[src/rtl/bus_master_if.sv]
// bus_master_if: single-outstanding bus master that stalls the core while it requests, strobes and waits on a shared bus.
// Define BUS_MASTER_TIMEOUT_EN to abort accesses whose slave never answers; the default build waits indefinitely.
module bus_master_if (
  input  logic        clk,
  input  logic        reset,
  input  logic        cpu_req,
  input  logic        cpu_rw,
  input  logic [29:0] cpu_addr,
  input  logic [31:0] cpu_wr_data,
  output logic [31:0] cpu_rd_data,
  output logic        cpu_busy,
  output logic        cpu_done,
  output logic        cpu_err,
  output logic        bus_req_n,
  input  logic        bus_grnt_n,
  output logic [29:0] bus_addr,
  output logic        bus_as_n,
  output logic        bus_rw,
  output logic [31:0] bus_wr_data,
  input  logic [31:0] bus_rd_data,
  input  logic        bus_rdy_n
);

  typedef enum logic [1:0] {IDLE, REQ, ACCESS, WAIT} state_e;

  state_e      state_q, state_d;
  logic [29:0] addr_q, addr_d;
  logic        rw_q, rw_d;
  logic [31:0] wdata_q, wdata_d;
  logic [31:0] cpu_rd_data_q, cpu_rd_data_d;
  logic        cpu_busy_q, cpu_busy_d;
  logic        cpu_done_q, cpu_done_d;
  logic        bus_req_n_q, bus_req_n_d;
  logic        bus_as_n_q, bus_as_n_d;
  logic        bus_rw_q, bus_rw_d;
  logic [29:0] bus_addr_q, bus_addr_d;
  logic [31:0] bus_wr_data_q, bus_wr_data_d;
  logic        in_access;
  logic        rdy;
  logic        timeout;

  assign in_access = (state_q == ACCESS) || (state_q == WAIT);
  assign rdy       = in_access && !bus_rdy_n;

`ifdef BUS_MASTER_TIMEOUT_EN
  logic [7:0] tmo_cnt_q, tmo_cnt_d;
  logic       cpu_err_q, cpu_err_d;

  // A ready slave always wins over an expiring counter in the same cycle.
  assign timeout   = in_access && bus_rdy_n && (tmo_cnt_q == 8'd255);
  assign cpu_err_d = timeout;

  always_comb begin
    tmo_cnt_d = tmo_cnt_q;
    if ((state_q == REQ) && !bus_grnt_n) begin
      tmo_cnt_d = 8'd0;
    end else if (in_access && bus_rdy_n && (tmo_cnt_q != 8'd255)) begin
      tmo_cnt_d = tmo_cnt_q + 8'd1;
    end
  end

  always_ff @(posedge clk or negedge reset) begin
    if (!reset) begin
      tmo_cnt_q <= 8'd0;
      cpu_err_q <= 1'b0;
    end else begin
      tmo_cnt_q <= tmo_cnt_d;
      cpu_err_q <= cpu_err_d;
    end
  end

  assign cpu_err = cpu_err_q;
`else
  assign timeout = 1'b0;
  assign cpu_err = 1'b0;
`endif

  always_ff @(posedge clk or negedge reset) begin
    if (!reset) begin
      state_q       <= IDLE;
      addr_q        <= '0;
      rw_q          <= 1'b1;
      wdata_q       <= '0;
      cpu_rd_data_q <= '0;
      cpu_busy_q    <= 1'b0;
      cpu_done_q    <= 1'b0;
      bus_req_n_q   <= 1'b1;
      bus_as_n_q    <= 1'b1;
      bus_rw_q      <= 1'b1;
      bus_addr_q    <= '0;
      bus_wr_data_q <= '0;
    end else begin
      state_q       <= state_d;
      addr_q        <= addr_d;
      rw_q          <= rw_d;
      wdata_q       <= wdata_d;
      cpu_rd_data_q <= cpu_rd_data_d;
      cpu_busy_q    <= cpu_busy_d;
      cpu_done_q    <= cpu_done_d;
      bus_req_n_q   <= bus_req_n_d;
      bus_as_n_q    <= bus_as_n_d;
      bus_rw_q      <= bus_rw_d;
      bus_addr_q    <= bus_addr_d;
      bus_wr_data_q <= bus_wr_data_d;
    end
  end

  // Completion always lands in IDLE, so a request held through cpu_done is only taken one cycle later.
  always_comb begin
    state_d = state_q;
    case (state_q)
      IDLE:        if (cpu_req) state_d = REQ;
      REQ:         if (!bus_grnt_n) state_d = ACCESS;
      ACCESS, WAIT: begin
        if (rdy || timeout) state_d = IDLE;
        else                state_d = WAIT;
      end
      default:     state_d = IDLE;
    endcase
  end

  // Outputs are computed from the next state so every port comes straight from a flop.
  always_comb begin
    addr_d        = addr_q;
    rw_d          = rw_q;
    wdata_d       = wdata_q;
    if ((state_q == IDLE) && cpu_req) begin
      addr_d  = cpu_addr;
      rw_d    = cpu_rw;
      wdata_d = cpu_wr_data;
    end

    cpu_busy_d    = (state_d != IDLE);
    bus_req_n_d   = (state_d == IDLE);
    bus_as_n_d    = (state_d != ACCESS);
    cpu_done_d    = in_access && (rdy || timeout);
    cpu_rd_data_d = (rdy && rw_q) ? bus_rd_data : cpu_rd_data_q;

    bus_addr_d    = '0;
    bus_rw_d      = 1'b1;
    bus_wr_data_d = '0;
    if ((state_d == ACCESS) || (state_d == WAIT)) begin
      bus_addr_d    = addr_q;
      bus_rw_d      = rw_q;
      bus_wr_data_d = wdata_q;
    end
  end

  assign cpu_rd_data = cpu_rd_data_q;
  assign cpu_busy    = cpu_busy_q;
  assign cpu_done    = cpu_done_q;
  assign bus_req_n   = bus_req_n_q;
  assign bus_as_n    = bus_as_n_q;
  assign bus_rw      = bus_rw_q;
  assign bus_addr    = bus_addr_q;
  assign bus_wr_data = bus_wr_data_q;

endmodule

[config.mk]
export PLATFORM = ihp-sg13g2
export DESIGN_NAME = bus_master_if
export DESIGN_NICKNAME = d
export VERILOG_FILES = /design/src/rtl/bus_master_if.sv
export SDC_FILE = /design/constraint.sdc
export NUM_CORES = 1
export LEC_CHECK = 0
export BUFFER_PORTS_ARGS = -buffer_cell sg13g2_buf_2
export CORE_ASPECT_RATIO = 1.4
export CORE_MARGIN = 35
export CORE_UTILIZATION = 55
export CTS_CLUSTER_DIAMETER = 30
export DETAILED_ROUTE_END_ITERATION = 16
export MAX_ROUTING_LAYER = Metal4
export PLACE_DENSITY = 0.87
export SKIP_LAST_GASP = 1
export SYNTH_ARGS = -nofsm -noshare
export SYNTH_HDL_FRONTEND = slang
export SYNTH_SLANG_ARGS = --single-unit
[constraint.sdc]
create_clock -name clk -period 1.7 [get_ports clk]
set_input_delay 0.34 -clock clk [delete_from_list [all_inputs] [get_ports clk]]
set_output_delay 0.34 -clock clk [all_outputs]
set_load 0.02 [all_outputs]
[ihp-sg13g2_excerpts/config.mk]
# From ihp-sg13g2/config.mk (excerpt)
# The design's config.mk overrides what is set with ?=.
export DONT_USE_CELLS += \
sg13g2_lgcp_1 \
sg13g2_sighold \
sg13g2_slgcp_1 \
sg13g2_dfrbp_2
export CORE_MARGIN ?= 17.5
export PLACE_DENSITY ?= 0.65
export MIN_ROUTING_LAYER    ?= Metal2
export MAX_ROUTING_LAYER    ?= Metal5
[ihp-sg13g2_excerpts/tech.lef]
# From ihp-sg13g2/lef/sg13g2_tech.lef (excerpt)
LAYER Metal2
  TYPE ROUTING ;
  DIRECTION VERTICAL ;
  PITCH 0.48 ;
  WIDTH 0.20 ;
END Metal2
LAYER Metal3
  TYPE ROUTING ;
  DIRECTION HORIZONTAL ;
  PITCH 0.42 ;
  WIDTH 0.20 ;
END Metal3
LAYER Metal4
  TYPE ROUTING ;
  DIRECTION VERTICAL ;
  PITCH 0.48 ;
  WIDTH 0.20 ;
END Metal4
LAYER Metal5
  TYPE ROUTING ;
  DIRECTION HORIZONTAL ;
  PITCH 0.42 ;
  WIDTH 0.20 ;
END Metal5
# From ihp-sg13g2/lef/sg13g2_stdcell.lef (excerpt)
SITE CoreSite
  CLASS CORE ;
  SIZE 0.48 BY 3.78 ;
END CoreSite
[ihp-sg13g2_excerpts/setRC.tcl]
# From ihp-sg13g2/setRC.tcl (excerpt)
# kohm/um and pF/um, for estimates until the routed wires are extracted.
set_layer_rc -layer Metal2 -resistance 2.53519E-03 -capacitance 1.69121E-04
set_layer_rc -layer Metal3 -resistance 1.54329E-03 -capacitance 1.82832E-04
set_layer_rc -layer Metal4 -resistance 6.31424E-04 -capacitance 1.66454E-04
set_layer_rc -layer Metal5 -resistance 6.84051E-04 -capacitance 8.57431E-05
set_wire_rc -signal -resistance 2.07259E-03 -capacitance 1.73072E-04
set_wire_rc -clock -resistance 2.48603E-03 -capacitance 1.44812E-04
[ihp-sg13g2_excerpts/cells.lib]
/* Parts of the Liberty data used for synthesis and timing (excerpt, values as in the source). It
   holds, for a selection of cell families, the type with the most total area after synthesis. Some
   cells of the worst setup path after synthesis are included. Delay tables are given for some arcs
   of that path. Where several tables fit an arc's edges, the slowest sets its delay; tables that
   set no delay on this path are left out. The other tables are samples, cut to their first index
   points. Everything else is left out. */
/* ihp-sg13g2/lib/sg13g2_stdcell_typ_1p20V_25C.lib */
library (sg13g2_stdcell_typ_1p20V_25C) {
  delay_model : table_lookup;
  capacitive_load_unit (1,pf);
  leakage_power_unit : "1pW";
  time_unit : "1ns";
  voltage_unit : "1V";
  input_threshold_pct_fall : 50;
  input_threshold_pct_rise : 50;
  nom_temperature : 25;
  nom_voltage : 1.2;
  output_threshold_pct_fall : 50;
  output_threshold_pct_rise : 50;
  slew_lower_threshold_pct_fall : 20;
  slew_lower_threshold_pct_rise : 20;
  slew_upper_threshold_pct_fall : 80;
  slew_upper_threshold_pct_rise : 80;
  operating_conditions (sg13g2_stdcell_typ_1p20V_25C) {
    process : 1;
    temperature : 25;
    voltage : 1.2;
  }
  lu_table_template (TIMING_DELAY_7x7ds1) {
    variable_1 : input_net_transition;
    variable_2 : total_output_net_capacitance;
  }
  power_lut_template (passive_POWER_7x1ds1) {
    variable_1 : input_transition_time;
  }
  cell (sg13g2_and2_1) {
    area : 9.072;
    cell_leakage_power : 137.61;
    pin (X) {
      direction : "output";
      function : "(A*B)";
    }
    pin (A) {
      direction : "input";
      capacitance : 0.00254256;
    }
    pin (B) {
      direction : "input";
      capacitance : 0.00253612;
    }
  }
  cell (sg13g2_buf_8) {
    area : 23.5872;
    cell_leakage_power : 692.69;
    pin (X) {
      direction : "output";
      function : "A";
      timing () {
        related_pin : "A";
        timing_sense : positive_unate;
        timing_type : combinational;
        cell_rise (TIMING_DELAY_7x7ds1) {
          index_1 ("0.0186, 0.0966, 0.174, 0.3294, 0.6408, 1.263, 2.5074");
          index_2 ("0.001, 0.1872, 0.312, 0.5184, 0.864, 1.44, 2.4");
          values ( \
            "0.0558704, 0.128711, 0.172578, 0.244419, 0.365035, 0.565099, 0.898737", \
            "0.0936785, 0.167695, 0.211413, 0.283443, 0.403843, 0.604508, 0.938082", \
            "0.118276, 0.194256, 0.23788, 0.309986, 0.430223, 0.630608, 0.964049", \
            "0.153844, 0.234287, 0.277558, 0.348997, 0.468887, 0.668695, 1.00243", \
            "0.202884, 0.292883, 0.335451, 0.406911, 0.526009, 0.725633, 1.05896", \
            "0.269509, 0.377137, 0.419155, 0.489546, 0.608051, 0.806617, 1.13888", \
            "0.359444, 0.487487, 0.536873, 0.606497, 0.725066, 0.923544, 1.25452" \
          );
        }
      }
    }
    pin (A) {
      direction : "input";
      capacitance : 0.00856578;
    }
  }
  cell (sg13g2_dfrbpq_1) {
    area : 48.9888;
    cell_leakage_power : 510.516;
    pin (Q) {
      direction : "output";
      function : "IQ";
    }
    pin (CLK) {
      direction : "input";
      capacitance : 0.00276968;
      internal_power () {
        rise_power (passive_POWER_7x1ds1) {
          index_1 ("0.0186, 0.0966");
          values ( \
            "0.0110468, 0.0106605" \
          );
        }
      }
    }
    pin (D) {
      direction : "input";
      capacitance : 0.00141962;
    }
    pin (RESET_B) {
      direction : "input";
      capacitance : 0.00508666;
    }
    ff (IQ,IQN) {
      clear : "RESET_B'";
      clocked_on : "CLK";
      next_state : "D";
    }
  }
  cell (sg13g2_mux2_1) {
    area : 18.144;
    cell_leakage_power : 246.339;
    pin (X) {
      direction : "output";
      function : "(!S*A0)+(S*A1)";
      timing () {
        related_pin : "S";
        timing_sense : negative_unate;
        timing_type : combinational;
        when : "(A0 * !A1)";
        cell_fall (TIMING_DELAY_7x7ds1) {
          index_1 ("0.0186, 0.0966, 0.174, 0.3294, 0.6408, 1.263, 2.5074");
          index_2 ("0.001, 0.0234, 0.039, 0.0648, 0.108, 0.18, 0.3");
          values ( \
            "0.138607, 0.204684, 0.240811, 0.299048, 0.395457, 0.555442, 0.821987", \
            "0.171992, 0.237997, 0.274246, 0.332492, 0.428918, 0.58914, 0.855724", \
            "0.193266, 0.259153, 0.295551, 0.353757, 0.450214, 0.610351, 0.876965", \
            "0.223782, 0.289763, 0.326061, 0.384371, 0.480781, 0.640974, 0.90745", \
            "0.268417, 0.334422, 0.370815, 0.429111, 0.525507, 0.685743, 0.952196", \
            "0.330238, 0.396961, 0.433315, 0.491585, 0.588106, 0.748273, 1.01484", \
            "0.412935, 0.481315, 0.517845, 0.576458, 0.672935, 0.833431, 1.0999" \
          );
        }
      }
    }
    pin (A0) {
      direction : "input";
      capacitance : 0.00278055;
    }
    pin (A1) {
      direction : "input";
      capacitance : 0.00288461;
    }
    pin (S) {
      direction : "input";
      capacitance : 0.00505031;
    }
  }
  cell (sg13g2_nor2b_2) {
    area : 12.7008;
    pin (Y) {
      direction : "output";
      function : "!(A+!B_N)";
      timing () {
        related_pin : "A";
        timing_sense : negative_unate;
        timing_type : combinational;
        cell_rise (TIMING_DELAY_7x7ds1) {
          index_1 ("0.0186, 0.0966, 0.174, 0.3294, 0.6408, 1.263, 2.5074");
          index_2 ("0.001, 0.0468, 0.078, 0.1296, 0.216, 0.36, 0.6");
          values ( \
            "0.0307219, 0.166918, 0.257092, 0.405377, 0.653767, 1.06762, 1.75655", \
            "0.0513053, 0.202243, 0.292557, 0.441398, 0.690123, 1.10406, 1.79484", \
            "0.0617032, 0.235822, 0.327424, 0.476224, 0.724669, 1.13937, 1.82792", \
            "0.0761514, 0.293664, 0.394833, 0.548381, 0.797729, 1.21153, 1.90119", \
            "0.0947806, 0.380969, 0.505954, 0.681406, 0.944173, 1.36145, 2.05083", \
            "0.118572, 0.500238, 0.662401, 0.883606, 1.19224, 1.64553, 2.34493", \
            "0.148311, 0.654464, 0.874507, 1.16672, 1.56439, 2.11179, 2.89584" \
          );
        }
      }
    }
    pin (A) {
      direction : "input";
      capacitance : 0.00567165;
    }
    pin (B_N) {
      direction : "input";
      capacitance : 0.00268047;
    }
  }
}
# ---- Cells and area after synthesis, for the excerpt's cell types
# lib_cell count total_area_um2
set synth_cell_usage {}
lappend synth_cell_usage {dfrbpq_1 164 8034.2}
lappend synth_cell_usage {mux2_1 93 1687.4}
lappend synth_cell_usage {and2_1 63 571.5}
lappend synth_cell_usage {buf_8 7 165.1}
lappend synth_cell_usage {nor2b_2 2 25.4}
lappend synth_cell_usage {{types not in the excerpt (14)} 31 384.7}
lappend synth_cell_usage {{all cells} 360 10868.3}

# ---- Worst setup path after synthesis, arc by arc
# OpenSTA, ideal clock, no wires.
dict set report synth_path_start {
  kind {input port to flip-flop}
  input_arrival_ns 0.3400
}
# lib_cell pins edges input_transition_ns fanout output_load_pF arc_delay_ns
set synth_path_arcs {}
lappend synth_path_arcs {nor2b_2 A->Y fall->rise 0.0000 5 0.0131 0.0609}
lappend synth_path_arcs {nor2b_2 B_N->Y rise->rise 0.0729 1 0.0087 0.1278}
lappend synth_path_arcs {buf_8 A->X rise->rise 0.0577 5 0.0622 0.0990}
lappend synth_path_arcs {buf_16 A->X rise->rise 0.0454 10 0.0510 0.0788}
lappend synth_path_arcs {mux2_1 S->X rise->fall 0.0277 1 0.0014 0.1438}
dict set report synth_path_end {
  t_arrival_ns 0.8503
  t_required_ns 1.5779
  setup_slack_ns 0.7276
}

==> qor.txt <==
Status = complete, but fails checks
Failing checks = fanout limit
Gr usage total = 10.2%
R2r endpoint = cpu_rd_data[15]
Syn nets = 460
HP Start = bus_rdy_n
Leak = 455 nW
Synth warn = 1
I/O Buffers = 198
Depth of the CTS H-tree = 5
Fillers = 708
Most frequent cell after synthesis = dfrbpq_1
Die ar. = 0.0446 mm2
Cell Int Power = 0.0120 W
WL final = 24600 um
Crit share post-route = 74.0%
Yosys top cell by area = dfrbpq_1
CP arrival = 1.50 ns
Share of layout cells above drive strength 1 = 40.2%
Worst vdd ir = 25.7 mV
Max-fanout violation count = 1
First-pass GRT wire length = 34900 um
Hold EP = cpu_done
Routability cong. = 0.740
DR vias/cell = 5.63
Starting density of the core = 56.4%
Hpwl dp = 19800 um
Top_reg_cell synth = dfrbpq_1
Largest net degree at the start of global routing = 17
XOR/XNOR Fraction of Synth Area = 0%
Synth top area share = 73.9%
Proportion of synthesized area in mux cells = 15.9%
CORE AREA = 0.0193 mm2
Row cnt = 43
CP Class = register to register
Via Count = 3660
I/O pins = 200
Metal4 wire len = 577 um
Final setup fails = 0
Slew HR = 90.6%
Setup bufs post-CTS = 0
Synth Register Bits = 164
Antenna cells = 0
Drt initial violations = 187
Post-synthesis simple-gate area fraction = 6.01%
P_sw = 0.00328 W
Tightest Pin Transition = 0.236 ns
# DRC = 0
Wire length on Metal2 = 14000 um
Share of power burned in registers = 53.2%
Worst setup SP type = register
Total CTS buffers = 49
Worst-Skew Late Latency = 0.37 ns
Cells on Worst Hold Path = 2
Die width = 189 um
Antenna-violating nets left = 0
RSZ-0062 raised after global routing = no
Final-report hold violation count = 0
Clock root buffer = buf_8
WL/cell = 37.8 um
WHS = 0.124 ns
Fmax = 795 MHz
Sinks on Clock Net = 164
Crit path time final = 1.26 ns
Setup slack, reg-to-reg = 0.44 ns
# Max-Cap Violations = 0
Cell area after synthesis = 0.0109 mm2
Clock power share = 26.2%
Longest Clk Path Bufs = 3
R2R cell count = 4
First drt pass iteration count = 4
Top post-synthesis cells by count = dfrbpq_1 (164), mux2_1 (93), and2_1 (63)
Complex-gate fraction of the synthesized area = 0.250%
Die height = 236 um
Largest cells by area after synthesis = dfrbpq_1 (74%), mux2_1 (16%), and2_1 (5.3%)
Vias in the first global route = 3972
Syn Inst Count = 360
Critical path required time = 1.94 ns
Crit-path max FO = 8
Register area share after synthesis = 73.9%
Hold WC Path Type = input port to register
P per Cell Area = 1070 mW/mm2
CTS tree = built
Reg-to-Reg Start = state_q[1]
Combinational family with the most area after synthesis = multiplexers
Final max-slew violation count = 0
NumNets Final = 748
Post-CTS resize count = 0
Fin Clk Skew = 0.00660 ns
Tap Cells = 0
Initial antenna violation count = 0
Critical Path Sink Type = register
Comb power frac = 20.6%
Post-CTS Hold Buffers = 0
Setup TNS = 0 ns
Switching share of power = 21.5%
CTS clk-pin slew, worst paths = 0.03 ns
Cell variety after synth = 19
Grt total ovfl = 0
Metal3 WL = 10000 um
Area delta synth->final = 31.4%
Avg Inst Size Synth = 30.2 um2
-- power by group through the flow --
stage / registers (W) / clock network, W / logic [W]
CTS: 0.00817 / 0.00404 / 0.00321
global route: 0.00828 / 0.00421 / 0.00338
finish: 0.00815 / 0.00400 / 0.00315
detailed placement: 0.00819 / 0 / 0.00318
global placement: 0.00812 / 0 / 0.00309
floorplan: 0.00858 / 0 / 0.00148
-- how the worst max path moves through the flow --
stage	start	end	slack, ns	cells after the start
6_report	state_q[1]	cpu_rd_data[15]	0.44	4
3_5_place_dp	bus_grnt_n	bus_wr_data[1]	0.30	7
2_1_floorplan	bus_rdy_n	cpu_rd_data[10]	0.73	5
5_1_grt	state_q[0]	bus_wr_data[1]	0.32	6
4_1_cts	state_q[0]	bus_wr_data[1]	0.43	6
3_3_place_gp	bus_grnt_n	bus_wr_data[6]	0.32	6
-- cell usage in the layout (no fill, tap or decap) --
| cell type | synthesis | layout |
|---|---|---|
| nand2_1 | 1 | 1 |
| buf_4 | 1 | 1 |
| buf_16 | 3 | 16 |
| a21oi_1 | 1 | 1 |
| and2_1 | 63 | 63 |
| buf_8 | 7 | 35 |
| buf_2 | 7 | 205 |
| nand2b_1 | 1 | 1 |
| mux2_1 | 93 | 93 |
| nand3_1 | 1 | 1 |
| nor2b_2 | 2 | 2 |
| nor2_1 | 3 | 3 |
| o21ai_1 | 2 | 2 |
| inv_1 | 6 | 10 |
| dfrbpq_1 | 164 | 164 |
| mux2_2 | 2 | 2 |
| buf_1 | 1 | 48 |
| nor3_1 | 1 | 1 |
| tielo | 1 | 1 |
-- sequential cells by signal, summed over array words and instances, names as in the netlist, 2 cells and up --
signal       count
addr_q          30
cpu_rd_data     32
bus_addr        30
state_q          2
bus_wr_data     32
wdata_q         32
-- logic make-up after synthesis --
family                 after synthesis
flip-flops                         164
AND/OR/NAND/NOR                     72
other                                1
AO/OA/AOI/OAI                        3
multiplexers                        95
buffers and inverters               25
-- area by class of cell --
type / instances / area (um2) / share of cell area, %
Inverter: 6 / 32.7 / 0.229
Sequential cell: 164 / 8030 / 56.3
Tie cell: 1 / 7.26 / 0.0508
Multi-Input combinational cell: 170 / 2410 / 16.9
Timing Repair Buffer: 256 / 2270 / 15.9
Clock inverter: 4 / 21.8 / 0.152
Clock buffer: 49 / 1500 / 10.5
-- critical path: stages (launching register included) --
cell and delay (ns):
dfrbpq_1 0.23, nor2b_2 0.17, nor2b_2 0.25, buf_1 0.26, mux2_1 0.22
-- through the flow --
step	setup slack [ns]	cells	cell area [um2]	power (W)	utilization (%)
final	0.442	650	14300	0.0153	74.1
after global routing	0.321	650	14300	0.0159	74.1
after CTS	0.433	650	14300	0.0154	74.1
after detailed placement	0.297	597	12800	0.0114	66.2
after global placement	0.324	597	12800	0.0112	66.2
after floorplan	0.728	360	10900	0.0101	-
-- layer usage --
layer	vias up	global-route usage [%]	share of wire [%]
Metal4	0	0.355	2.3
Metal1	1926	-	-
Metal3	46	10.5	41
Metal2	1688	19.6	57
Metal5	-	-	0
(Power assumes the default switching activity.)
